--- src/rtl/fire_expand3_sequencer.sv ---
// Sequences one expand3 layer at a time (fire4 or fire5) over a shared MAC array:
// a weight-ROM address sweep per output pixel, a clear/capture cycle per window, then ack handshake.
module fire_expand3_sequencer #(
  parameter  int KERNEL_DIM = 3,
  parameter  int CHIN       = 32,
  parameter  int WOUT       = 32,
  localparam int N          = KERNEL_DIM * KERNEL_DIM * CHIN,
  localparam int P          = WOUT * WOUT,
  localparam int AW         = $clog2(N),
  localparam int PW         = $clog2(P) + 1
) (
  input  logic          clk,
  input  logic          rst,
  input  logic          start4,
  input  logic          start5,
  input  logic          ack4,
  input  logic          ack5,
  output logic          layer_sel,
  output logic          layer_en,
  output logic [AW-1:0] rom_addr,
  output logic          mac_clr,
  output logic          sample,
  output logic [PW-1:0] pix_cnt,
  output logic          finish4,
  output logic          finish5,
  output logic          busy
);

  typedef enum logic [1:0] {IDLE, RUN, FLUSH, DONE} state_t;

  state_t state, state_nxt;
  logic   done4_flag, done5_flag;
  logic   req4, req5;

  always_comb begin
    req4 = start4 && !done4_flag;
    req5 = start5 && !done5_flag;
  end

  always_ff @(posedge clk or negedge rst) begin
    if (!rst) state <= IDLE;
    else      state <= state_nxt;
  end

  always_comb begin
    state_nxt = state;
    case (state)
      IDLE:    if (req4 || req5) state_nxt = RUN;
      // the clear cycle that completes the last pixel ends the sweep
      RUN:     if (mac_clr && pix_cnt == PW'(P - 1)) state_nxt = FLUSH;
      FLUSH:   state_nxt = DONE;
      DONE:    if (layer_sel ? ack5 : ack4) state_nxt = IDLE;
      default: state_nxt = IDLE;
    endcase
  end

  always_comb begin
    layer_en = (state == RUN);
    busy     = (state != IDLE);
    finish4  = (state == DONE) && !layer_sel;
    finish5  = (state == DONE) &&  layer_sel;
  end

  always_ff @(posedge clk or negedge rst) begin
    if (!rst) begin
      layer_sel  <= 1'b0;
      rom_addr   <= '0;
      mac_clr    <= 1'b0;
      sample     <= 1'b0;
      pix_cnt    <= '0;
      done4_flag <= 1'b0;
      done5_flag <= 1'b0;
    end else begin
      sample  <= mac_clr;
      mac_clr <= 1'b0;
      case (state)
        IDLE: begin
          if (req4 || req5) begin
            layer_sel <= !req4;
            rom_addr  <= '0;
            pix_cnt   <= '0;
          end
        end
        RUN: begin
          // window = N address cycles plus one clear cycle at address 0
          if (mac_clr) begin
            rom_addr <= '0;
            pix_cnt  <= pix_cnt + PW'(1);
          end else if (rom_addr == AW'(N - 1)) begin
            rom_addr <= '0;
            mac_clr  <= 1'b1;
          end else begin
            rom_addr <= rom_addr + AW'(1);
          end
        end
        DONE: begin
          if (!layer_sel && ack4) done4_flag <= 1'b1;
          if ( layer_sel && ack5) done5_flag <= 1'b1;
        end
        default: ;
      endcase
    end
  end

endmodule
--- config.mk ---
export PLATFORM = ihp-sg13g2
export DESIGN_NAME = fire_expand3_sequencer
export DESIGN_NICKNAME = d
export VERILOG_FILES = /design/src/rtl/fire_expand3_sequencer.sv
export SDC_FILE = /design/constraint.sdc
export NUM_CORES = 1
export LEC_CHECK = 0
export BUFFER_PORTS_ARGS = -buffer_cell sg13g2_buf_4
export CAP_MARGIN = 20
export CELL_PAD_IN_SITES_DETAIL_PLACEMENT = 1
export CELL_PAD_IN_SITES_GLOBAL_PLACEMENT = 2
export CORE_MARGIN = 20
export CORE_UTILIZATION = 40
export CTS_BUF_LIST = sg13g2_buf_8
export CTS_CLUSTER_DIAMETER = 80
export DETAILED_ROUTE_END_ITERATION = 8
export GPL_TIMING_DRIVEN = 0
export HOLD_SLACK_MARGIN = 0.03
export PLACE_DENSITY = 0.89
export SLEW_MARGIN = 20
export SYNTH_ARGS = -nofsm -noshare
export SYNTH_HDL_FRONTEND = slang
export SYNTH_SLANG_ARGS = --single-unit
export TNS_END_PERCENT = 5
--- constraint.sdc ---
create_clock -name clk -period 1.8 [get_ports clk]
set_input_delay 0 -clock clk [delete_from_list [all_inputs] [get_ports clk]]
set_output_delay 0 -clock clk [all_outputs]
set_load 0.05 [all_outputs]
--- ihp-sg13g2_excerpts/config.mk ---
# Some lines of ihp-sg13g2/config.mk
# A value set with ?= is a default, which the design's own settings replace.
export DONT_USE_CELLS += \
sg13g2_lgcp_1 \
sg13g2_sighold \
sg13g2_slgcp_1 \
sg13g2_dfrbp_2
export IO_PLACER_V ?= Metal2
export IO_PLACER_H ?= Metal3
export MIN_ROUTING_LAYER    ?= Metal2
export MAX_ROUTING_LAYER    ?= Metal5
--- ihp-sg13g2_excerpts/tech.lef ---
# Some lines of ihp-sg13g2/lef/sg13g2_tech.lef
LAYER Metal1
  TYPE ROUTING ;
  DIRECTION HORIZONTAL ;
  PITCH 0.42 ;
  WIDTH 0.16 ;
END Metal1
LAYER Metal2
  TYPE ROUTING ;
  DIRECTION VERTICAL ;
  PITCH 0.48 ;
  WIDTH 0.20 ;
END Metal2
LAYER Metal3
  TYPE ROUTING ;
  DIRECTION HORIZONTAL ;
  PITCH 0.42 ;
  WIDTH 0.20 ;
END Metal3
LAYER Metal4
  TYPE ROUTING ;
  DIRECTION VERTICAL ;
  PITCH 0.48 ;
  WIDTH 0.20 ;
END Metal4
LAYER Metal5
  TYPE ROUTING ;
  DIRECTION HORIZONTAL ;
  PITCH 0.42 ;
  WIDTH 0.20 ;
END Metal5
# Some lines of ihp-sg13g2/lef/sg13g2_stdcell.lef
SITE CoreSite
  CLASS CORE ;
  SIZE 0.48 BY 3.78 ;
END CoreSite
--- ihp-sg13g2_excerpts/setRC.tcl ---
# Some lines of ihp-sg13g2/setRC.tcl
# Resistance in kohm and capacitance in pF, per um of wire. Final timing uses extracted values instead.
set_layer_rc -layer Metal2 -resistance 2.53519E-03 -capacitance 1.69121E-04
set_layer_rc -layer Metal3 -resistance 1.54329E-03 -capacitance 1.82832E-04
set_layer_rc -layer Metal4 -resistance 6.31424E-04 -capacitance 1.66454E-04
set_layer_rc -layer Metal5 -resistance 6.84051E-04 -capacitance 8.57431E-05
set_wire_rc -signal -resistance 2.07259E-03 -capacitance 1.73072E-04
set_wire_rc -clock -resistance 2.48603E-03 -capacitance 1.44812E-04
--- ihp-sg13g2_excerpts/cells.lib ---
/* An excerpt, not the whole library; the values are those that the flow read. It holds, for a
   selection of cell families, the type with the most total area after synthesis of run 1. Some
   cells of the worst setup path after synthesis of run 1 are included. Some of that path's arcs
   have their delay table, with only the index points near the path's slews and loads. Of an arc's
   conditions, only those that set its delay on the path are kept. The other tables are samples, cut
   to their first index points. Other cells, attributes and tables are omitted. */
/* ihp-sg13g2/lib/sg13g2_stdcell_typ_1p20V_25C.lib */
library (sg13g2_stdcell_typ_1p20V_25C) {
  delay_model : table_lookup;
  capacitive_load_unit (1,pf);
  leakage_power_unit : "1pW";
  time_unit : "1ns";
  voltage_unit : "1V";
  nom_temperature : 25;
  nom_voltage : 1.2;
  operating_conditions (sg13g2_stdcell_typ_1p20V_25C) {
    process : 1;
    temperature : 25;
    voltage : 1.2;
  }
  power_lut_template (POWER_7x7ds1) {
    variable_1 : input_transition_time;
    variable_2 : total_output_net_capacitance;
  }
  lu_table_template (TIMING_DELAY_7x7ds1) {
    variable_1 : input_net_transition;
    variable_2 : total_output_net_capacitance;
  }
  power_lut_template (passive_POWER_7x1ds1) {
    variable_1 : input_transition_time;
  }
  cell (sg13g2_a21o_1) {
    area : 12.7008;
    pin (X) {
      direction : "output";
      function : "((A1*A2)+B1)";
      max_capacitance : 0.3;
      timing () {
        related_pin : "A2";
        timing_sense : positive_unate;
        timing_type : combinational;
        when : "!B1";
        cell_rise (TIMING_DELAY_7x7ds1) {
          index_1 ("0.6408, 1.263");
          index_2 ("0.001, 0.0234");
          values ( \
            "0.232075, 0.311295", \
            "0.304253, 0.394796" \
          );
        }
      }
    }
    pin (A1) {
      direction : "input";
      capacitance : 0.00271758;
    }
    pin (A2) {
      direction : "input";
      capacitance : 0.00280734;
    }
    pin (B1) {
      direction : "input";
      capacitance : 0.00263163;
    }
  }
  cell (sg13g2_buf_16) {
    area : 45.36;
    cell_leakage_power : 1385.39;
    pin (X) {
      direction : "output";
      function : "A";
      max_capacitance : 4.8;
      timing () {
        related_pin : "A";
        timing_sense : positive_unate;
        timing_type : combinational;
        cell_rise (TIMING_DELAY_7x7ds1) {
          index_1 ("0.0186, 0.0966");
          index_2 ("0.001, 0.3744, 0.624");
          values ( \
            "0.0559696, 0.129942, 0.174003", \
            "0.09361, 0.168776, 0.212744" \
          );
        }
      }
    }
    pin (A) {
      direction : "input";
      capacitance : 0.0170499;
    }
  }
  cell (sg13g2_dfrbpq_1) {
    area : 48.9888;
    cell_leakage_power : 510.516;
    pin (Q) {
      direction : "output";
      function : "IQ";
      max_capacitance : 0.3;
      timing () {
        related_pin : "CLK";
        timing_sense : non_unate;
        timing_type : rising_edge;
        cell_rise (TIMING_DELAY_7x7ds1) {
          index_1 ("0.0186, 0.0966, 0.174");
          index_2 ("0.001, 0.0234, 0.039");
          values ( \
            "0.156312, 0.221556, 0.264872", \
            "0.193883, 0.259702, 0.303134", \
            "0.219552, 0.28525, 0.328671" \
          );
        }
      }
    }
    pin (CLK) {
      direction : "input";
      capacitance : 0.00276968;
      internal_power () {
        rise_power (passive_POWER_7x1ds1) {
          index_1 ("0.0186, 0.0966, 0.174");
          values ( \
            "0.0110468, 0.0106605, 0.0106869" \
          );
        }
      }
    }
    pin (D) {
      direction : "input";
      capacitance : 0.00141962;
    }
    pin (RESET_B) {
      direction : "input";
      capacitance : 0.00508666;
    }
    ff (IQ,IQN) {
      clear : "RESET_B'";
      clocked_on : "CLK";
      next_state : "D";
    }
  }
  cell (sg13g2_inv_1) {
    area : 5.4432;
    pin (Y) {
      direction : "output";
      function : "!(A)";
      max_capacitance : 0.3;
      timing () {
        related_pin : "A";
        timing_sense : negative_unate;
        timing_type : combinational;
        cell_fall (TIMING_DELAY_7x7ds1) {
          index_1 ("0.0186, 0.0966");
          index_2 ("0.001, 0.0234");
          values ( \
            "0.0198838, 0.0721482", \
            "0.0396842, 0.11785" \
          );
        }
      }
    }
    pin (A) {
      direction : "input";
      capacitance : 0.00286745;
    }
  }
  cell (sg13g2_nor3_1) {
    area : 9.072;
    cell_leakage_power : 95.0841;
    pin (Y) {
      direction : "output";
      function : "!(A+B+C)";
      max_capacitance : 0.3;
      timing () {
        related_pin : "A";
        timing_sense : negative_unate;
        timing_type : combinational;
        cell_rise (TIMING_DELAY_7x7ds1) {
          index_1 ("0.0186, 0.0966");
          index_2 ("0.0234, 0.039, 0.0648");
          values ( \
            "0.275602, 0.412142, 0.637529", \
            "0.302984, 0.439952, 0.666129" \
          );
        }
      }
    }
    pin (A) {
      direction : "input";
      capacitance : 0.00301098;
    }
    pin (B) {
      direction : "input";
      capacitance : 0.00302226;
    }
    pin (C) {
      direction : "input";
      capacitance : 0.00289876;
    }
  }
  cell (sg13g2_o21ai_1) {
    area : 9.072;
    cell_leakage_power : 126.64;
    pin (Y) {
      direction : "output";
      function : "!((A1+A2)*B1)";
      max_capacitance : 0.3;
      internal_power () {
        related_pin : "B1";
        rise_power (POWER_7x7ds1) {
          index_1 ("0.0186, 0.0966");
          index_2 ("0.001, 0.0234");
          values ( \
            "0.00172614, 0.00224959", \
            "0.00156982, 0.00200902" \
          );
        }
      }
    }
    pin (A1) {
      direction : "input";
      capacitance : 0.00337155;
    }
    pin (A2) {
      direction : "input";
      capacitance : 0.0033406;
    }
    pin (B1) {
      direction : "input";
      capacitance : 0.00320963;
    }
  }
}
The excerpt's cells in the synthesized netlist of run 1
- cells by type (library cell ; number ; total area (um^2)):
    dfrbpq_1 ; 27 ; 1322.7
    o21ai_1 ; 19 ; 172.4
    nor3_1 ; 14 ; 127.0
    buf_16 ; 2 ; 90.7
    inv_1 ; 15 ; 81.6
    a21o_1 ; 6 ; 76.2
    types not in the excerpt (25) ; 84 ; 925.3
    total ; 167 ; 2796.0

Slew, load and delay along the worst setup path after synthesis of run 1
Ideal clock, no wire load.
- path type: reg-to-reg
- clock arrival at the launching flip-flop: 0.0000 ns
- arcs (library cell ; arc ; edges ; input transition (ns) ; fanout ; load capacitance (pF) ; cell delay (ns)):
    dfrbpq_1 ; CLK -> Q ; rise -> rise ; 0.0000 ; 2 ; 0.0205 ; 0.2040
    buf_16 ; A -> X ; rise -> rise ; 0.0919 ; 10 ; 0.0330 ; 0.0978
    inv_1 ; A -> Y ; rise -> fall ; 0.0255 ; 3 ; 0.0091 ; 0.0413
    nor3_1 ; A -> Y ; fall -> rise ; 0.0349 ; 2 ; 0.0528 ; 0.5391
    a21o_1 ; A2 -> X ; rise -> rise ; 0.6804 ; 1 ; 0.0014 ; 0.2381
- arrival: 1.1202 ns
- data required time: 1.6787 ns
- setup slack: 0.5585 ns

==> flow_metrics.env, run 1 <==
export IMPL_dp_cells=213
export IMPL_tns_ps=0
export IMPL_grt_pass1_vias=1521
export IMPL_yosysTopAreaCell="dfrbpq_1"
export IMPL_min_period_ps=1440
export IMPL_slowest_delay_ps=210
export IMPL_start_kind="flip-flop"
export IMPL_hp_start="ack4"
export IMPL_path_buf_inv=5
export IMPL_drv_fanout=0
export IMPL_drc=0
export IMPL_via_per_inst=6.26
export IMPL_htreeDepth=2
export IMPL_die_area_um2=15300
export IMPL_rows=21
export IMPL_nets=226
export IMPL_fmax_ghz=0.695
export IMPL_n_antenna_cell=0
export IMPL_start_util=0.424
export IMPL_syn_inst=167
export IMPL_synth_seq_cells=27
export IMPL_final_cells=219
export IMPL_dpl_hpwl_um=4810
export IMPL_place_area_um2=3360
export IMPL_ant_nets=0
export IMPL_hold_path_class="primary input to flip-flop"
export IMPL_most_common_layout_cells="buf_4 (32), dfrbpq_1 (27), o21ai_1 (19), inv_1 (16), buf_1 (15)"
export IMPL_cts_buffers=5
export IMPL_die_h_um=124
export IMPL_area_delta_synth_final_pct=24.7
export IMPL_synth_yosys_warnings=1
export IMPL_slew_headroom=0.895
export IMPL_hold_buffers=0
export IMPL_synth_nets=173
export IMPL_syn_area_per_cell_um2=16.7
export IMPL_grt_max_degree=9
export IMPL_synthDistinctLibCells=31
export IMPL_timing_rr_start="state[1]$_DFFE_PN0P_"
export IMPL_cts_root_buf="buf_8"
export IMPL_n_tap_cell=0
export IMPL_cts_tree="built"
export IMPL_vdd_drop_max_v=0.00648
export IMPL_drt_pass1_iter_count=4
export IMPL_gp_congestion=0.511
export IMPL_cts_buffer_depth=2
export IMPL_grt_overflow_total=0
export IMPL_power_density_nw_per_um2=699
export IMPL_hold_depth=2
export IMPL_yosysSeqAreaShare=0.473
export IMPL_syn_cell_area_um2=2800
export IMPL_worst_setup_path_end_kind="flip-flop"
export IMPL_yosys_area_top_type_share=0.473
export IMPL_portBuffers=32
export IMPL_clk_pin_slew_ps=30
export IMPL_cp_max_fo=8
export IMPL_finalHoldViolCount=0
export IMPL_whs_endpoint="done4_flag$_DFFE_PN0P_"
export IMPL_rr_endpoint="pix_cnt[7]$_DFFE_PN0P_"
export IMPL_wl_per_cell_um=27.8
export IMPL_drv_slew=0
export IMPL_worstPathCellList="buf_16, buf_1, nand2b_1, inv_2, and2_1, buf_8, buf_1, o21ai_1, mux2_1"
export IMPL_worstPathRequired_ps=1830
export IMPL_rsz0062_at_grt="no"
export IMPL_r2r_setup_slack_ps=360
export IMPL_drive_gt1_frac=0.237
export IMPL_clock_latency_ps=140
export IMPL_crit_family="buffers and inverters"
export IMPL_core_um2=6590
export IMPL_drtIter0Drc=48
export IMPL_grt_pass1_wl_um=9730
export IMPL_leakagePower_uw=0.195
export IMPL_cts_setup_buffers=0
export IMPL_antenna_found_initial=0
export IMPL_stdcell_area_um2=3490
export IMPL_cts_sinks=27
export IMPL_synth_area_leaders="dfrbpq_1 (47%), o21ai_1 (6.2%), nor3_1 (4.5%)"
export IMPL_ctsResizeCount=0
export IMPL_arrival_ps=1460
export IMPL_ys_flop_type="dfrbpq_1"
export IMPL_pin_count=33
export IMPL_final_common_cell="buf_4"
export IMPL_vias=1372
export IMPL_routed_wl_um=6090
export IMPL_cap_viol_max_count=0
export IMPL_worst_path_most_repeated_cell="buf_1"
export IMPL_cpMaxStageDelayCell="nand2b_1"
export IMPL_critPathKind="flip-flop to flip-flop"
export IMPL_die_w_um=124
export IMPL_outcome="completed"
export IMPL_r2r_cells=9
export IMPL_tightest_slew_ps=263
export IMPL_fin_skew_ps=4.34
export IMPL_track_usage=0.0558
export IMPL_finalCritPeriodShare=0.799
export IMPL_setup_violations_final=0
## metal layers
metal,wire [µm],vias to the layer above,part of all wire,global-route usage
Metal2,3300,648,0.54,0.141
Metal5,0,-,0,0
Metal4,83,0,0.014,0.000918
Metal3,2710,15,0.45,0.0882
Metal1,-,709,-,-
## metrics by stage
step                      worst slack (ps)   util  total power, µW  hold WS (ps)
after global routing                   243  0.529             2550          38.2
final                                  362  0.529             2440          44.9
after detailed placement               360  0.510             2100           196
after floorplan                        559      -             1760          97.0
after CTS                              345  0.529             2450          39.9
after global placement                 688  0.495             2060           194
## worst max-delay path by stage
stage	from	endpoint	cells past startpoint	slack [ps]
after floorplan	state[0]$_DFFE_PN0P_	done4_flag$_DFFE_PN0P_	4	560
after global placement	state[0]$_DFFE_PN0P_	rom_addr[3]$_DFFE_PN0P_	6	690
after detailed placement	state[1]$_DFFE_PN0P_	pix_cnt[7]$_DFFE_PN0P_	9	360
after CTS	state[1]$_DFFE_PN0P_	rom_addr[3]$_DFFE_PN0P_	9	350
after global routing	state[0]$_DFFE_PN0P_	pix_cnt[6]$_DFFE_PN0P_	9	240
final	state[1]$_DFFE_PN0P_	pix_cnt[7]$_DFFE_PN0P_	9	360
## state kept, by name, indices dropped and copies added (netlist names)
register and count:
done4_flag 1, sample 1, state 2, rom_addr 9, done5_flag 1, pix_cnt 11, mac_clr 1, layer_sel 1
## synthesized netlist by cell type (2+ instances only)
master    instances
a21o_1            6
mux2_1            5
inv_1            15
nor4_2            4
nand2_1           7
dfrbpq_1         27
nand4_1           5
and3_1            2
nand3b_1          4
and2_1            2
nor3_1           14
nand2b_1          5
nor2b_1           2
inv_2             2
o21ai_1          19
nor4_1            4
buf_2             3
nor2_1           13
nand3_1           6
a21oi_1           7
xnor2_1           4
buf_16            2
## where the power goes
part / internal, µW / switching, µW
logic: 346 / 530
registers: 1060 / 145
clock network: 207 / 146
## final cells by class
cell class | count | area, µm²
inverter | 17 | 96.2
timing repair buffer | 46 | 566
clock buffer | 5 | 118
sequential | 27 | 1320
multi-input combinational | 116 | 1230
buffer | 7 | 149
clock inverter | 1 | 5.44
fill | 449 | 3110
## kinds of logic after synthesis
kind of cell	Yosys count	share of synthesized area
xor+xnor	5	0.0260
buf+inv	24	0.0876
compound gates	34	0.122
mux	5	0.0324
flops	27	0.473
simple gates	72	0.259
Power figures use the tool's default switching activity.
==> run 2: changes to the inputs <==
--- a/config.mk
+++ b/config.mk
@@ -5,18 +5,19 @@
 export SDC_FILE = /design/constraint.sdc
 export NUM_CORES = 1
 export LEC_CHECK = 0
+export ABC_AREA = 1
 export BUFFER_PORTS_ARGS = -buffer_cell sg13g2_buf_4
 export CAP_MARGIN = 20
 export CELL_PAD_IN_SITES_DETAIL_PLACEMENT = 1
 export CELL_PAD_IN_SITES_GLOBAL_PLACEMENT = 2
 export CORE_MARGIN = 20
-export CORE_UTILIZATION = 40
+export CORE_UTILIZATION = 31
 export CTS_BUF_LIST = sg13g2_buf_8
 export CTS_CLUSTER_DIAMETER = 80
 export DETAILED_ROUTE_END_ITERATION = 8
 export GPL_TIMING_DRIVEN = 0
 export HOLD_SLACK_MARGIN = 0.03
-export PLACE_DENSITY = 0.89
+export PLACE_DENSITY = 0.78
 export SLEW_MARGIN = 20
 export SYNTH_ARGS = -nofsm -noshare
 export SYNTH_HDL_FRONTEND = slang
==> constraint.sdc (replaced) <==
create_clock -name clk -period 1.2 [get_ports clk]
set_input_delay 0 -clock clk [delete_from_list [all_inputs] [get_ports clk]]
set_output_delay 0 -clock clk [all_outputs]
set_load 0.05 [all_outputs]
==> flow_metrics.env, run 2 <==
export IMPL_track_usage=0.0445
export IMPL_startpoint="pix_cnt[3]$_DFFE_PN0P_"
export IMPL_r2r_cells=9
export IMPL_yosys_area_top_type_share=0.551
export IMPL_tightest_slew_ps=241
export IMPL_core_um2=7260
export IMPL_cts_tree="built"
export IMPL_place_area_um2=2910
export IMPL_power_uw=3300
export IMPL_vdd_drop_max_v=0.00565
export IMPL_slowest_delay_ps=210
export IMPL_yosysSeqAreaShare=0.551
export IMPL_leakagePower_uw=0.253
export IMPL_drc=0
export IMPL_die_w_um=128
export IMPL_dpl_hpwl_um=4020
export IMPL_whs_ps=51.9
export IMPL_synth_nets=164
export IMPL_syn_cell_area_um2=2400
export IMPL_min_period_ps=1120
export IMPL_wl_metal4_um=44
export IMPL_gp_congestion=0.518
export IMPL_cts_buffers=5
export IMPL_drv_slew=0
export IMPL_wl_metal2_um=2900
export IMPL_cp_max_fo=5
export IMPL_drv_fanout=0
export IMPL_antenna_found_initial=0
export IMPL_fin_skew_ps=3.26
export IMPL_wl_metal3_um=2280
export IMPL_n_fill_cell=531
export IMPL_cpMaxStageDelayCell="dfrbpq_2"
export IMPL_rr_endpoint="pix_cnt[10]$_DFFE_PN0P_"
export IMPL_arrival_ps=1140
export IMPL_wl_per_cell_um=24.3
export IMPL_cts_buffer_depth=2
export IMPL_routed_wl_um=5220
export IMPL_n_tap_cell=0
export IMPL_outcome="completed"
export IMPL_top_register="pix_cnt"
export IMPL_die_h_um=128
export IMPL_n_antenna_cell=0
export IMPL_clk_pin_slew_ps=30
export IMPL_power_density_nw_per_um2=1040
export IMPL_pin_count=33
export IMPL_hold_path_class="primary input to flip-flop"
export IMPL_rows=22
export IMPL_nets=222
export IMPL_multiInputGateArea_um2=958
export IMPL_vias=1172
export IMPL_finalCritPeriodShare=0.934
export IMPL_synth_yosys_warnings=1
export IMPL_worstPathCellList="nand2_2, nor2b_2, nand3_1, nor3_2, nand3_1, buf_1, nand2_1, nand2_1, o21ai_1"
export IMPL_syn_area_per_cell_um2=15.2
export IMPL_htreeDepth=2
export IMPL_fmax_ghz=0.893
export IMPL_cts_sinks=27
export IMPL_most_common_layout_cells="buf_4 (32), dfrbpq_1 (24), nand2_1 (23), inv_1 (22)"
export IMPL_grt_pass1_wl_um=7850
export IMPL_tns_ps=0
export IMPL_rsz0062_at_grt="yes"
export IMPL_worst_setup_path_end_kind="flip-flop"
export IMPL_ys_flop_type="dfrbpq_1"
export IMPL_ant_nets=0
export IMPL_largestRegisters="pix_cnt x11, rom_addr x9, state x2"
export IMPL_yosysTopAreaCell="dfrbpq_1"
export IMPL_cap_viol_max_count=0
export IMPL_cts_root_buf="buf_8"
export IMPL_grt_overflow_total=0
export IMPL_yosysMostFrequentCell="dfrbpq_1"
export IMPL_stdcell_area_um2=3160
export IMPL_drive_gt1_frac=0.274
export IMPL_largest_register_ffs=11
export IMPL_area_sequential_um2=1330
export IMPL_start_util=0.330
export IMPL_timing_rr_start="pix_cnt[3]$_DFFE_PN0P_"
export IMPL_finalHoldViolCount=0
export IMPL_portBuffers=32
export IMPL_drt_pass1_iter_count=4
export IMPL_grt_pass1_vias=1289
export IMPL_synth_common_cells="dfrbpq_1 (27), nand2_1 (25), inv_1 (22), nor2_1 (22), a21oi_1 (10)"
export IMPL_final_common_cell="buf_4"
export IMPL_area_delta_synth_final_pct=31.8
export IMPL_grt_max_degree=9
export IMPL_drtIter0Drc=41
export IMPL_critPathKind="flip-flop to flip-flop"
export IMPL_via_per_inst=5.45
export IMPL_worstPathRequired_ps=1220
export IMPL_setup_violations_final=0
export IMPL_synthDistinctLibCells=20
export IMPL_start_kind="flip-flop"
export IMPL_r2r_setup_slack_ps=80
export IMPL_synth_seq_cells=27
export IMPL_clock_latency_ps=150
export IMPL_crit_path_end="pix_cnt[10]$_DFFE_PN0P_"
export IMPL_die_area_um2=16400
export IMPL_syn_inst=158
export IMPL_slew_headroom=0.904
export IMPL_synth_area_leaders="dfrbpq_1 (55%), nand2_1 (7.6%), nor2_1 (6.7%)"
## run 2: cell count changes in the layout (fill, tap and decap cells not counted), sizes merged, moves of 5 or more
cell / previous run / this run
inv: 18 / 26
mux2: 5 / 0
nand2: 7 / 25
nor2: 14 / 28
nor3: 15 / 9
nor4: 8 / 0
o21ai: 19 / 8
## run 2: per-stage QoR
step	setup WS, ps	instances	utilization
after floorplan	-1.90	158	-
after global placement	2.12	190	0.395
after detailed placement	-8.25	195	0.400
after CTS	-0.688	203	0.420
after global routing	-26.1	215	0.435
final	79.8	215	0.435
## run 2: power by group
group / internal (µW) / switching (µW)
registers: 1490 / 105
logic: 407 / 774
clock network: 311 / 221
total: 2200 / 1100
## run 2: what timing repair did
item / 4_1_cts / 5_1_grt
resized for setup: 1 / 9
setup buffers: 2 / 12
endpoints found under the setup margin: 5 / 17
hold buffers: 0 / 0
pin swaps: 1 / 9
gates cloned: 0 / 0
endpoints found under the hold margin: 0 / 0
## run 2: how the worst min path moves through the flow
| stage | startpoint | to | slack [ps] | cells after the start |
|---|---|---|---|---|
| after global placement | ack5 | done5_flag$_DFFE_PN0P_ | 200 | 2 |
| after floorplan | rst | done4_flag$_DFFE_PN0P_ | 100 | 0 |
| after global routing | ack4 | done4_flag$_DFFE_PN0P_ | 40 | 2 |
| after CTS | ack4 | done4_flag$_DFFE_PN0P_ | 40 | 2 |
| after detailed placement | ack4 | done4_flag$_DFFE_PN0P_ | 200 | 2 |
| final | ack4 | done4_flag$_DFFE_PN0P_ | 50 | 2 |
## run 2: cell families after synthesis
group	synth area share
XOR/XNOR	0.00605
AND/OR/NAND/NOR	0.293
AO/OA/AOI/OAI	0.0877
buffers and inverters	0.0620
flip-flops	0.551
## run 2: area by class of cell
type	instances	share of cell area
timing repair buffer	51	0.190
sequential	27	0.420
multi-input combinational	106	0.303
clock buffer	5	0.0373
inverter	25	0.0476
clock inverter	1	0.00172
## run 2: critical path, delay by kind of cell (launching register included)
kind                   cells  cell delay, ps
and+or+nand+nor            7             660
DFF                        1             210
buffers and inverters      1              90
AOI/OAI and AO/OA          1              40
## run 2: layer usage
| layer | global-route usage | share of wire |
|---|---|---|
| Metal2 | 0.109 | 0.55 |
| Metal3 | 0.0730 | 0.44 |
| Metal4 | 0 | 0.0084 |
| Metal5 | 0 | 0 |
